**src/rtl/popcount_pkg.sv**
```systemverilog
`default_nettype none
// ============================================================================
// Module : popcount_pkg
// Purpose: Shared FSM state encoding, default geometry and width helper for
//          the range popcount engine.
// Rev    : 1.0  initial release
// ============================================================================
package popcount_pkg;

   // Scan FSM states
   typedef enum logic [2:0] {
      IDLE  = 3'd0,
      FETCH = 3'd1,
      LOAD  = 3'd2,
      SHIFT = 3'd3,
      DONE  = 3'd4
   } state_t;

   localparam int DEF_WIDTH = 8;
   localparam int DEF_DEPTH = 32;

   // Bits needed to hold any count from 0 up to width*depth inclusive
   function automatic int tot_width(input int width, input int depth);
      return $clog2(width * depth + 1);
   endfunction

endpackage
`default_nettype wire

```
**src/rtl/ram_sp.sv**
```systemverilog
`default_nettype none
// ============================================================================
// Module : ram_sp
// Purpose: Single-port synchronous RAM, one write port, registered read data
//          (one cycle read latency). Contents are not reset.
// Ports  : clk      - clock
//          i_we     - write strobe
//          i_addr   - shared read/write address
//          i_wdata  - write data
//          o_rdata  - registered read data (value at i_addr before any write)
// Rev    : 1.0  initial release
// ============================================================================
module ram_sp
   import popcount_pkg::*;
#(
   parameter  int WIDTH  = DEF_WIDTH,
   parameter  int DEPTH  = DEF_DEPTH,
   localparam int ADDR_W = $clog2(DEPTH)
) (
   input  logic              clk,
   input  logic              i_we,
   input  logic [ADDR_W-1:0] i_addr,
   input  logic [WIDTH-1:0]  i_wdata,
   output logic [WIDTH-1:0]  o_rdata
);

   logic [WIDTH-1:0] r_mem [DEPTH];
   logic [WIDTH-1:0] r_rdata;

   always_ff @(posedge clk) begin
      if (i_we) begin
         r_mem[i_addr] <= i_wdata;
      end
      r_rdata <= r_mem[i_addr];
   end

   assign o_rdata = r_rdata;

endmodule
`default_nettype wire

```
**src/rtl/popcount_scan.sv**
```systemverilog
`default_nettype none
// ============================================================================
// Module : popcount_scan
// Purpose: Scans an inclusive, wrap-around address range of an internal RAM
//          and accumulates the number of ones (or zeros) over all scanned
//          words using a shift-right datapath with per-word early exit.
// Ports  : clk       - clock, rising edge
//          reset_n   - asynchronous active-low reset
//          s         - start/continue level, held high until done
//          mode      - 0 count ones, 1 count zeros (sampled at start)
//          addr_lo   - first address (sampled at start)
//          addr_hi   - last address, inclusive (sampled at start)
//          wr_en     - RAM write strobe, honoured only in IDLE
//          wr_addr   - RAM write address
//          wr_data   - RAM write data
//          busy      - high while scanning (FETCH/LOAD/SHIFT)
//          done      - high in DONE only
//          total     - running / final count
// Rev    : 1.0  initial release
// ============================================================================
module popcount_scan
   import popcount_pkg::*;
#(
   parameter  int WIDTH  = DEF_WIDTH,
   parameter  int DEPTH  = DEF_DEPTH,
   localparam int ADDR_W = $clog2(DEPTH),
   localparam int TOT_W  = tot_width(WIDTH, DEPTH)
) (
   input  logic              clk,
   input  logic              reset_n,
   input  logic              s,
   input  logic              mode,
   input  logic [ADDR_W-1:0] addr_lo,
   input  logic [ADDR_W-1:0] addr_hi,
   input  logic              wr_en,
   input  logic [ADDR_W-1:0] wr_addr,
   input  logic [WIDTH-1:0]  wr_data,
   output logic              busy,
   output logic              done,
   output logic [TOT_W-1:0]  total
);

   state_t            r_state;
   logic              r_mode;
   logic              r_busy;
   logic              r_done;
   logic [ADDR_W-1:0] r_cur;
   logic [ADDR_W-1:0] r_hi;
   logic [WIDTH-1:0]  r_sh;
   logic [TOT_W-1:0]  r_total;

   logic              w_ram_we;
   logic [ADDR_W-1:0] w_ram_addr;
   logic [WIDTH-1:0]  w_dout;

   // The host owns the RAM port while idle; the scanner owns it otherwise,
   // which is also what makes writes outside IDLE fall on the floor.
   assign w_ram_we   = (r_state == IDLE) && wr_en;
   assign w_ram_addr = (r_state == IDLE) ? wr_addr : r_cur;

   ram_sp #(
      .WIDTH (WIDTH),
      .DEPTH (DEPTH)
   ) u_ram (
      .clk     (clk),
      .i_we    (w_ram_we),
      .i_addr  (w_ram_addr),
      .i_wdata (wr_data),
      .o_rdata (w_dout)
   );

   always_ff @(posedge clk or negedge reset_n) begin
      if (!reset_n) begin
         r_state <= IDLE;
         r_mode  <= 1'b0;
         r_busy  <= 1'b0;
         r_done  <= 1'b0;
         r_cur   <= '0;
         r_hi    <= '0;
         r_sh    <= '0;
         r_total <= '0;
      end else begin
         case (r_state)
            IDLE: begin
               if (s) begin
                  r_mode  <= mode;
                  r_hi    <= addr_hi;
                  r_cur   <= addr_lo;
                  r_total <= '0;
                  r_state <= FETCH;
                  r_busy  <= 1'b1;
               end
            end
            FETCH: begin
               if (!s) begin
                  r_state <= IDLE;
                  r_busy  <= 1'b0;
               end else begin
                  r_state <= LOAD;
               end
            end
            LOAD: begin
               if (!s) begin
                  r_state <= IDLE;
                  r_busy  <= 1'b0;
               end else begin
                  // Counting zeros is counting ones of the inverted word
                  r_sh    <= r_mode ? ~w_dout : w_dout;
                  r_state <= SHIFT;
               end
            end
            SHIFT: begin
               if (!s) begin
                  r_state <= IDLE;
                  r_busy  <= 1'b0;
               end else if (r_sh != '0) begin
                  r_total <= r_total + TOT_W'(r_sh[0]);
                  r_sh    <= r_sh >> 1;
               end else if (r_cur == r_hi) begin
                  r_state <= DONE;
                  r_busy  <= 1'b0;
                  r_done  <= 1'b1;
               end else begin
                  // Wraps through DEPTH-1 -> 0 at ADDR_W bits
                  r_cur   <= r_cur + ADDR_W'(1);
                  r_state <= FETCH;
               end
            end
            DONE: begin
               if (!s) begin
                  r_state <= IDLE;
                  r_done  <= 1'b0;
               end
            end
            default: begin
               r_state <= IDLE;
               r_busy  <= 1'b0;
               r_done  <= 1'b0;
            end
         endcase
      end
   end

   assign busy  = r_busy;
   assign done  = r_done;
   assign total = r_total;

endmodule
`default_nettype wire

```
**config.mk**
```make
export PLATFORM = ihp-sg13g2
export DESIGN_NAME = popcount_scan
export DESIGN_NICKNAME = d
export VERILOG_FILES = /design/src/rtl/popcount_pkg.sv /design/src/rtl/ram_sp.sv /design/src/rtl/popcount_scan.sv
export SDC_FILE = /design/constraint.sdc
export NUM_CORES = 1
export LEC_CHECK = 0
export BUFFER_PORTS_ARGS = -buffer_cell sg13g2_buf_2
export CAP_MARGIN = 20
export CORE_MARGIN = 17
export CORE_UTILIZATION = 63
export CTS_BUF_LIST = sg13g2_buf_2 sg13g2_buf_4 sg13g2_buf_8
export DETAILED_ROUTE_END_ITERATION = 16
export PLACE_DENSITY_LB_ADDON = 0.1
export SLEW_MARGIN = 0
export SYNTH_ARGS = -nofsm -noshare
export SYNTH_HDL_FRONTEND = slang
export SYNTH_SLANG_ARGS = --single-unit
```
**constraint.sdc**
```tcl
create_clock -name clk -period 1.9 [get_ports clk]
set_clock_uncertainty 0.15 [all_clocks]
set_input_delay 0.19 -clock clk [delete_from_list [all_inputs] [get_ports clk]]
set_output_delay 0.19 -clock clk [all_outputs]
set_load 0.005 [all_outputs]
```
# Yosys cells after proc, flatten, opt, wreduce, memory -nomap -nowiden
# Memories as Yosys holds them, arrays and structs flattened. A register that Yosys moved wholly into a read port is not among the register bits.
# Cells that the tools add are included.
dict set report op_classes {
  addsub 2
  n_eq_ne 16
  mux 35
  bitwise 3
  n_reduce_logical 14
}
# cell n
set op_table {}
lappend op_table {{two-way mux 8 bit} 4}
lappend op_table {{two-way mux 9 bit} 3}
lappend op_table {{two-way mux 5 bit} 5}
lappend op_table {{!= test 2 bit, second input constant} 9}
lappend op_table {{one-hot mux 9 bit (2 select lines)} 1}
lappend op_table {{one-hot mux 8 bit (2 select lines)} 1}
lappend op_table {{two-way mux 3 bit} 5}
lappend op_table {{one-hot mux 3 bit (5 select lines)} 1}
lappend op_table {{AND reduction 5 bit} 3}
lappend op_table {{two-way mux 1 bit} 10}
lappend op_table {{one-hot mux 5 bit (2 select lines)} 1}
lappend op_table {{adder 9 x 1 -> 9 bit} 1}
lappend op_table {{inverter 8 bit} 1}
lappend op_table {{AND reduction 4 bit} 2}
lappend op_table {{nonzero test 8 bit} 1}
lappend op_table {{equality test 3 x 2 -> 1 bit, second input constant} 2}
lappend op_table {{!= test 3 bit, second input constant} 2}
lappend op_table {{adder 5 x 1 -> 5 bit, second input constant} 1}
lappend op_table {{equality test 5 bit} 1}
lappend op_table {{two-way mux 2 bit} 2}
lappend op_table {{one-hot mux 1 bit (4 select lines)} 1}
lappend op_table {{nonzero test 2 bit} 2}
lappend op_table {{equality test 3 x 1 -> 1 bit, second input constant} 1}
lappend op_table {{equality test 3 bit, second input constant} 1}
lappend op_table {{other kinds (8)} 9}
dict set report word_totals {
  reg_bits 33
  mem_bits_rw 256
  in_bits 28
  output_inout_bits 11
  elab_cells 79
  memories 1
}
# name words width rd rd_ports_with_merged_regs write_ports line
set memory_table {}
lappend memory_table {u_ram.r_mem 32 8 1 1 1 ram_sp.sv:27} ;# logic [WIDTH-1:0] r_mem [DEPTH];

# Longest topological paths before layout
# Gate-level depths: netlist (run 1).
dict set report logic_depth {
  depth_word 5
  mapped_depth 10
  ltp_nobuf 6
}

# By module
# Synthesis (run 1) repeated with hierarchy kept, for this count alone.
dict set report unflattened {
  cells_unflattened 1190
  hier_area_um2 27299.3
}
# module instances cells_per_inst area_per_inst_um2 seq_area_each_um2
set by_module_without_submodules {}
lappend by_module_without_submodules {ram_sp 1 987 23815.8 12933.0}
lappend by_module_without_submodules {popcount_scan 1 203 3483.5 1616.6}

# Least setup slack after synthesis (run 1)
# OpenSTA, ideal clock, no wires.
dict set report synth_path {
  kind {register -> register}
  start {reg r_state[1]}
  end {mem u_ram.r_mem[8][0] (netlist name)}
  setup_ps 122
  arrival_time_ps 1460
  required_time_ps 1628
  slack_ps 168
  stages_incl_launch_ff 10
  n_path_buf 4
  synth_period_minus_slack_ps 1732
  path_cell_list {dfrbpq_1 buf_8 nor3_2 buf_8 mux2_2 buf_8 nor3_2 and2_1 buf_2 mux2_1}
}
dict set report synth_between {
  elab_chain_len 4
  elab_cells_between_ends 5
  cone_classes {mux (3); reduce/logical (2)}
}
# element line
set synth_rtl {}
lappend synth_rtl {{start, declared} popcount_scan.sv:43} ;# state_t r_state;
lappend synth_rtl {{start signal, assigned} popcount_scan.sv:74} ;# r_state <= IDLE;
lappend synth_rtl {{start signal, assigned} popcount_scan.sv:90} ;# r_state <= FETCH;
lappend synth_rtl {{start signal, assigned} popcount_scan.sv:96} ;# r_state <= IDLE;
lappend synth_rtl {{logical NOT 3 bit (*)} {popcount_scan.sv:58, popcount_scan.sv:59}}
lappend synth_rtl {{logical AND 1 bit} popcount_scan.sv:58} ;# assign w_ram_we = (r_state == IDLE) && wr_en;
lappend synth_rtl {{two-way mux 1 bit} ram_sp.sv:31} ;# if (i_we) begin
lappend synth_rtl {{two-way mux 1 bit (not written as such)} ram_sp.sv:32} ;# r_mem[i_addr] <= i_wdata;
lappend synth_rtl {{end, declared} ram_sp.sv:27}
# Mark *: on every way between the ends. The rest lies on a longest branch, timed or not.

# Worst setup path after layout (run 1)
dict set report layout_path {
  start {reg r_state[0]}
  end {reg u_ram.r_rdata[3] (netlist: u_ram.o_rdata[3]), read port of u_ram.r_mem}
}
dict set report layout_between {
  elab_chain_len 2
}
# element line
set layout_rtl {}
lappend layout_rtl {{logical NOT 3 bit} popcount_scan.sv:59} ;# assign w_ram_addr = (r_state == IDLE) ? wr_addr : r_cur;
lappend layout_rtl {{two-way mux 5 bit} popcount_scan.sv:59}
lappend layout_rtl {{end, declared} ram_sp.sv:28} ;# logic [WIDTH-1:0] r_rdata;
# No other way between the ends.
# A chain may end at the register's enable or synchronous reset.

==> results of run 1 <==
==> placed cells by master (no fill, tap or decap), drive strengths merged <==
cell and n:
a22oi 26, a21o 5, xnor2 13, buf 256
mux4 83, nor2b 7, nor3 13, dlygate4sd3 15
nor4 5, nand2b 11, inv 16, or3 1
mux2 291, nand4 11, and2 12, nand2 57
nand3 18, dfrbpq 297, o21ai 39, a221oi 7
or2 6, tiehi 264, nor2 44, a21oi 28
==> stage by stage <==
step / setup WS (ns) / power, mW / hold slack [ns]
finish: 0.0469 / 19.8 / 0.0382
global route: -0.000542 / 20.5 / 0.00662
CTS: 0.000541 / 19.8 / 0.000175
detailed placement: -0.0622 / 16.3 / 0.140
global placement: -0.0321 / 16.2 / 0.135
floorplan: 0.168 / 15.2 / 0.123
==> registers in the layout (all words and copies together) (netlist names) <==
| signal | cells |
|---|---|
| r_sh | 8 |
| done | 1 |
| r_hi | 5 |
| r_cur | 5 |
| r_mode | 1 |
| busy | 1 |
| u_ram.r_mem | 256 |
| r_state | 3 |
| total | 9 |
| u_ram.o_rdata | 8 |
==> path summary, 6_finish.rpt <==
kind                            startpoint                 end  slack (ns)  cells past startpoint
min in group asynchronous          reset_n             r_hi[3]        0.37                      2
max in group asynchronous          reset_n          r_state[2]        0.72                      4
worst min register to register     r_sh[2]             r_sh[2]        0.15                      2
worst max-delay path            r_state[0]    u_ram.o_rdata[3]        0.05                      9
worst min-delay path            wr_data[5]  u_ram.r_mem[27][5]        0.04                      2
worst max register to register  r_state[0]    u_ram.o_rdata[3]        0.05                      9
==> what timing repair did <==
| item | in CTS | in global routing |
|---|---|---|
| setup buffers | 1 | 5 |
| hold buffers | 14 | 1 |
| hold endpoints to repair | 22 | 2 |
| pin swaps | 1 | 6 |
| endpoints found under the setup margin | 4 | 217 |
| gates resized for setup | 6 | 5 |
==> area by class of cell <==
type	instances	area, µm²	share of cell area
clock inverter	2	23.6	0.000756
inverter	14	76.2	0.00244
timing repair buffer	222	2200	0.0704
multi-input combinational	677	11300	0.362
clock buffer	49	1160	0.0370
tie	264	1920	0.0614
sequential	297	14500	0.466
==> cell families (layout without fill, tap and decap cells) <==
kind of cell           count (synthesis)  count (layout)  share of synthesized area
AND/OR/NAND/NOR                      185             185                     0.0584
flip-flops                           297             297                      0.534
AO/OA/AOI/OAI                        105             105                     0.0387
other                                  1             264                   0.000267
buffers and inverters                138             287                     0.0512
XOR/XNOR                              13              13                    0.00693
multiplexers                         374             374                      0.310
==> power groups by stage <==
| stage | Combinational [mW] | Clock (mW) | Sequential (mW) |
|---|---|---|---|
| after floorplan | 3.34 | 0 | 11.9 |
| final | 4.20 | 3.46 | 12.1 |
| after global routing | 4.50 | 3.69 | 12.3 |
| after global placement | 4.02 | 0 | 12.2 |
| after CTS | 4.16 | 3.47 | 12.2 |
| after detailed placement | 4.10 | 0 | 12.2 |
==> metal layers <==
| metal | track usage | vias to the layer above |
|---|---|---|
| Metal5 | 0 | - |
| Metal4 | 0.00440 | 3 |
| Metal3 | 0.186 | 167 |
| Metal2 | 0.267 | 4358 |
| Metal1 | - | 4936 |
==> flow_summary.yaml, run 1 <==
floorplan:
  n_tap_cell: 0
  die_h_um: 242
  rows: 54
  fp.dieArea_um2: 58500
  core_um2: 42300
  start_util: 0.643
  pin_count: 39
  die_x_um: 242
power_and_ir_drop:
  combPwrFrac: 0.212
  switching_share: 0.205
  p_switching_mw: 4.06
  leakagePower_nw: 905
  p_seq_frac: 0.613
  p_per_area_nw_per_um2: 635
  p_int_mw: 15.7
  p_clk_frac: 0.175
  ir_drop_v: 0.00894
logic_synthesis:
  yosysTopAreaCellShare: 0.534
  ys_types: 29
  synth.most_common_cell: "dfrbpq_1"
  syn_area_per_cell_um2: 24.5
  netlist_instances: 1113
  synth_seq_area_share: 0.534
  yosysWarnings: 1
  yosys.area.top_type: "dfrbpq_1"
  synth-seq-cells: 297
  ys_dominant_reg_cell: "dfrbpq_1"
  ys_top_cells_by_area: "dfrbpq_1 (53%), mux2_1 (19%), mux4_1 (12%)"
  synth_common_cells: "dfrbpq_1 (297), mux2_1 (289), mux4_1 (83), buf_1 (67), nand2_1 (57)"
  netlist_area_um2: 27200
critical_path:
  cp_data_required_time_ns: 1.87
  crit_path_top_delay_cell: "mux4_1"
  cp_common_cell: "buf_8"
  critPathBufInv: 3
  max_stage_delay_ns: 0.30
  worstSetupEndpointType: "flip-flop"
  path_delay_family: "multiplexers"
  path_class: "reg2reg"
  worstPathCellList: "nor3_2 > buf_8 > mux2_1 > buf_8 > buf_2 > mux4_1 > and2_1 > a221oi_1 > nand3_1"
  cp_max_fo: 7
  critPathLaunchType: "flip-flop"
  cp.arrival_ns: 1.82
drt:
  drt_iter0_drc: 551
  via_count: 9464
  dr_wl_metal4_um: 1360
  antenna_left: 0
  drt_pass1_iterations: 5
  viasPerCell: 6.21
  highest_layer: "Metal5"
  post_drt_wl_per_cell_um: 32.7
  wl_metal2_um: 25800
  routed_wirelength_um: 49800
  wl_metal3_um: 22700
  drc: 0
min_path:
  hold_class: "in2reg"
placement:
  dp_hpwl_um: 37600
  gp_congestion: 0.463
  io_buffers: 38
  placed_area_um2: 29700
  dp_cells: 1453
status:
  outcome: "complete, no violations"
sta:
  finalSetupViolCount: 0
  worst_pin_slew_ns: 0.480
  relSlewSlack: 0.808
  fmax_mhz: 540
  period_needed_ns: 1.85
  hold_viol_final: 0
  tns_ns: 0
  slew_violations: 0
  drv_fanout: 0
  fin_crit_sh: 0.975
clock_network:
  cts_buffer_depth: 3
  clock_latency_ns: 0.28
  root_buffer: "buf_8"
  numClockSinks: 297
  path_clk_slew_ns: 0.03
  cts_buffers: 47
  cts_tree: "done"
  htreeDepth: 3
layout:
  fillers: 1698
  antenna_cells: 0
  area_growth_pct: 14.6
  post-route-cell-area_um2: 31200
  fin_cells: 1525
  final_core_util: 0.737
  drive_gt1_frac: 0.110
  nNetsFinal: 1551
grt:
  grt_max_degree: 9
  antenna_found_initial: 0
  grt_first_pass_wirelength_um: 75400
  grt-ovfl-total: 0
  first_global_vias: 10200
  grtUsageTotal: 0.112
job:
  cap_violations: 0
Power figures use the tool's default switching activity.
==> inputs of run 2 (changes only) <==
- CAP_MARGIN: 20 -> 5
- CELL_PAD_IN_SITES_DETAIL_PLACEMENT: default -> 1
- CELL_PAD_IN_SITES_GLOBAL_PLACEMENT: default -> 2
- CORE_UTILIZATION: 63 -> 48
==> run 2 against run 1 <==
Die area rose by 27%; utilization fell by 17 points; sequential share of layout area fell by 0.59 points; largest cell class unchanged; worst hold slack got worse by 0.0053 ns; fmax fell by 1.7%; sequential power barely moved; global-route usage fell by 1.5 points; clock-buffer cell count did not move; worst setup slack got worse by 0.032 ns; flip-flop and latch count did not move; clock power rose by 1%.
==> flow_summary.yaml, run 2 (synthesized netlist as in run 1, its figures left out) <==
layout:
  largest_register: "u_ram.r_mem"
  final_core_util: 0.568
  final_cell_mix: "dfrbpq_1 (296), mux2_1 (284), tiehi (264)"
  nNetsFinal: 1568
  post-route-cell-area_um2: 31600
  drive_gt1_frac: 0.124
  largest_reg_flops: 256
  final_common_cell: "dfrbpq_1"
  area_growth_pct: 16.0
  antenna_cells: 0
grt:
  grtUsageTotal: 0.0974
  grt_max_degree: 9
  antenna_found_initial: 0
  grt_first_pass_wirelength_um: 82200
  grt-ovfl-total: 0
  first_global_vias: 10500
clock_network:
  htreeDepth: 3
  path_clk_slew_ns: 0.03
  root_buffer: "buf_8"
  cts_buffer_depth: 3
  cts_buffers: 47
  numClockSinks: 297
  cts_tree: "done"
  clock_latency_ns: 0.29
critical_path:
  path_delay_family: "simple AND/OR/NAND/NOR gates"
  path_class: "reg2reg"
  worstReg2RegStart: "r_state[1]"
  worstSetupEndpointType: "flip-flop"
  cp_max_fo: 8
  crit_path_top_delay_cell: "nand4_1"
  cp_num_cells: 8
  cp.arrival_ns: 1.84
  max_stage_delay_ns: 0.26
  worstPathCellList: "nor3_2 > mux2_1 > buf_8 > buf_8 > buf_1 > mux4_1 > a22oi_1 > nand4_1"
  critPathLaunchType: "flip-flop"
  cp_data_required_time_ns: 1.86
  crit_start: "r_state[1]"
  cp_common_cell: "buf_8"
  reg2regPathDepth: 8
  critPathBufInv: 3
min_path:
  whs_path_depth: 4
  hold_class: "in2reg"
  holdCritStartpoint: "addr_lo[4]"
floorplan:
  die_h_um: 272
  start_util: 0.489
  rows: 62
  n_tap_cell: 0
  core_um2: 55700
  pin_count: 39
  die_x_um: 272
  fp.dieArea_um2: 74100
power_and_ir_drop:
  switching_share: 0.209
  p_switching_mw: 4.19
  combPwrFrac: 0.220
  p_seq_frac: 0.605
  p_clk_frac: 0.175
  p_int_mw: 15.9
  p_per_area_nw_per_um2: 635
  power_mw: 20.1
  ir_drop_v: 0.0101
  leakagePower_nw: 1580
drt:
  viasPerCell: 6.15
  drt_pass1_iterations: 4
  post_drt_wl_per_cell_um: 35.6
  via_count: 9490
  drc: 0
  drt_iter0_drc: 400
  antenna_left: 0
  routed_wirelength_um: 54900
sta:
  fmax_mhz: 531
  relSlewSlack: 0.859
  worst_pin_slew_ns: 0.354
  hold_viol_final: 0
  fin_crit_sh: 0.992
  period_needed_ns: 1.88
  fin_ws_ns: 0.0153
  finalSetupViolCount: 0
  tns_ns: 0
  rsz0062_at_grt: "yes"
  slew_violations: 0
  drv_fanout: 0
placement:
  dp_hpwl_um: 41400
  gp_congestion: 0.453
  io_buffers: 38
  placed_area_um2: 29800
  pre_cts_ws_ns: -0.168
job:
  cap_violations: 0
status:
  outcome: "complete, no violations"
## run 2: cell type report
cell class / instances / area [µm²]
Tie cell: 264 / 1920
Inverter: 14 / 76.2
Sequential cell: 297 / 14600
Clock inverter: 2 / 23.6
Fill cell: 3239 / 24100
Clock buffer: 49 / 1160
Multi-Input combinational cell: 677 / 11300
Timing Repair Buffer: 239 / 2560
## run 2: path summary, 6_finish.rpt
path | end | slack, ns
max | u_ram.o_rdata[7] | 0.02
min | r_cur[4] | 0.03
max reg2reg | u_ram.o_rdata[7] | 0.02
min reg2reg | r_sh[2] | 0.16
max in group asynchronous | r_state[0] | 0.82
min in group asynchronous | total[1] | 0.32
## run 2: repair_timing
action | CTS | global route
setup endpoints to repair | 52 | 150
pin swaps | 8 | 14
hold endpoints to repair | 26 | 0
setup buffers | 8 | 10
hold buffers | 15 | 0
resized for setup | 24 | 23
## run 2: power groups by stage
stage / clock [mW] / combinational (mW) / sequential (mW)
2_1_floorplan: 0 / 3.34 / 11.9
3_3_place_gp: 0 / 4.19 / 12.2
3_5_place_dp: 0 / 4.26 / 12.2
4_1_cts: 3.55 / 4.38 / 12.1
5_1_grt: 3.77 / 4.77 / 12.3
6_report: 3.51 / 4.42 / 12.1
## run 2: worst register-to-register path, stage delays in order, from the launching register on
cell	delay, ns
dfrbpq_2	0.19
nor3_2	0.17
mux2_1	0.22
buf_8	0.11
buf_8	0.10
buf_1	0.14
mux4_1	0.18
a22oi_1	0.20
nand4_1	0.26
## run 2: metrics by stage
stage	cells	hold WS (ns)
finish	1542	0.0329
global route	1542	0.0115
CTS	1534	0.00104
detailed placement	1460	0.149
global placement	1460	0.141
floorplan	1376	0.123
## run 2: layer usage
layer | up-vias | wire (µm) | GRT usage
Metal2 | 4408 | 29500 | 0.239
Metal5 | - | 0 | 0
Metal1 | 4969 | - | -
Metal3 | 113 | 24300 | 0.157
Metal4 | 0 | 1130 | 0.00156
==> inputs of run 3 (changes only) <==
- CORE_UTILIZATION: 48 -> 47
- CTS_BUF_LIST: sg13g2_buf_2 sg13g2_buf_4 sg13g2_buf_8 -> sg13g2_buf_4 sg13g2_buf_8 sg13g2_buf_16
==> run 3 against run 2 <==
Sequential power about the same; first-iteration DRC count fell by 26%; flip-flop and latch count stayed put; non-clock buffer count fell by 6; combinational power hardly changed; final area is 2.5% higher; fmax increased by 2.8%; total power is 9.3% higher; worst hold slack better by 0.0053 ns; via count is essentially flat; cell count is 0.39% lower.
==> flow_summary.yaml, run 3 (synthesized netlist as in run 1, its figures left out) <==
status:
  outcome: "complete, no violations"
sta:
  period_needed_ns: 1.83
  finalSetupViolCount: 0
  fin_ws_ns: 0.0669
  worst_pin_slew_ns: 0.444
  hold_viol_final: 0
  relSlewSlack: 0.823
  slew_violations: 0
  fin_crit_sh: 0.965
  fmax_mhz: 546
  tns_ns: 0
  drv_fanout: 0
floorplan:
  rows: 63
  die_x_um: 275
  n_tap_cell: 0
  core_um2: 57200
  fp.dieArea_um2: 75500
  start_util: 0.476
  pin_count: 39
  die_h_um: 275
clock_network:
  root_buffer: "buf_8"
  numClockSinks: 297
  cts_buffer_depth: 3
  cts_tree: "done"
  clock_latency_ns: 0.31
  path_clk_slew_ns: 0.03
  htreeDepth: 3
  cts_buffers: 47
drt:
  viasPerCell: 6.17
  antenna_left: 0
  drt_iter0_drc: 296
  wl_metal2_um: 30100
  routed_wirelength_um: 56100
  drt_pass1_iterations: 6
  wl_metal3_um: 25700
  drc: 0
  via_count: 9481
  post_drt_wl_per_cell_um: 36.5
  dr_wl_metal4_um: 277
power_and_ir_drop:
  ir_drop_v: 0.00952
  p_per_area_nw_per_um2: 676
  leakagePower_nw: 1650
critical_path:
  path_delay_family: "multiplexers"
  cp_data_required_time_ns: 1.90
  critPathLaunchType: "flip-flop"
  cp_common_cell: "buf_8"
  path_class: "reg2reg"
  max_stage_delay_ns: 0.23
  cp_max_fo: 7
  crit_path_top_delay_cell: "mux2_2"
  critPathBufInv: 4
  worstSetupEndpointType: "flip-flop"
  worstPathCellList: "nor3_2 > buf_8 > mux2_2 > buf_8 > buf_8 > buf_8 > mux4_1 > mux2_1 > a22oi_1 > nand4_1"
  cp.arrival_ns: 1.83
grt:
  grt_max_degree: 9
  grt-ovfl-total: 0
  grtUsageTotal: 0.0965
  first_global_vias: 10500
  antenna_found_initial: 0
  grt_first_pass_wirelength_um: 83100
placement:
  io_buffers: 38
  placed_area_um2: 29700
  dp_hpwl_um: 41800
  pre_cts_ws_ns: -0.165
  dp_cells: 1454
  gp_congestion: 0.476
layout:
  final_cell_mix: "dfrbpq_1 (295), mux2_1 (286), tiehi (264)"
  largest_reg_flops: 256
  nNetsFinal: 1562
  drive_gt1_frac: 0.121
  final_common_cell: "dfrbpq_1"
  antenna_cells: 0
  fin_cells: 1536
  post-route-cell-area_um2: 32400
  final_core_util: 0.567
  largest_register: "u_ram.r_mem"
  area_growth_pct: 19.0
job:
  cap_violations: 0
min_path:
  hold_class: "in2reg"
[run 3: routing by layer]
| metal | global-route usage | part of all wire |
|---|---|---|
| Metal5 | 0 | 0 |
| Metal4 | 0 | 0.0049 |
| Metal3 | 0.160 | 0.46 |
| Metal2 | 0.233 | 0.54 |
[run 3: where the power goes]
part / internal [mW] / switching (mW)
logic: 2.64 / 1.75
registers: 11.3 / 0.850
clock network: 3.47 / 1.88
total: 17.4 / 4.48
[run 3: worst paths after layout]
check,cells after the start,slack (ns),startpoint,endpoint
worst max-delay path,10,0.07,r_state[1],u_ram.o_rdata[0]
worst max register to register,10,0.07,r_state[1],u_ram.o_rdata[0]
min in group asynchronous,2,0.34,reset_n,done
max in group asynchronous,4,0.73,reset_n,r_cur[2]
worst min-delay path,2,0.04,wr_data[0],u_ram.r_mem[26][0]
worst min register to register,2,0.15,r_sh[6],r_sh[6]
[run 3: repair_timing]
action	4_1_cts	5_1_grt
pin swaps	2	11
endpoints found under the hold margin	42	0
resized for setup	9	22
setup buffers	0	13
endpoints found under the setup margin	7	14
hold buffers	19	0
[run 3: through the flow]
| step | total power, mW | hold slack, ns |
|---|---|---|
| after floorplan | 15.2 | 0.123 |
| after global routing | 22.7 | 0.0143 |
| after global placement | 16.4 | 0.136 |
| final | 21.9 | 0.0382 |
| after CTS | 21.9 | 0.0114 |
| after detailed placement | 16.5 | 0.144 |
[run 3: final cells by class]
| cell class | instances | area (µm²) |
|---|---|---|
| inverter | 14 | 76.2 |
| fill | 3292 | 24800 |
| multi-input combinational | 677 | 11300 |
| tie | 264 | 1920 |
| timing repair buffer | 233 | 2480 |
| clock buffer | 50 | 2070 |
| sequential | 297 | 14600 |
| clock inverter | 1 | 5.44 |
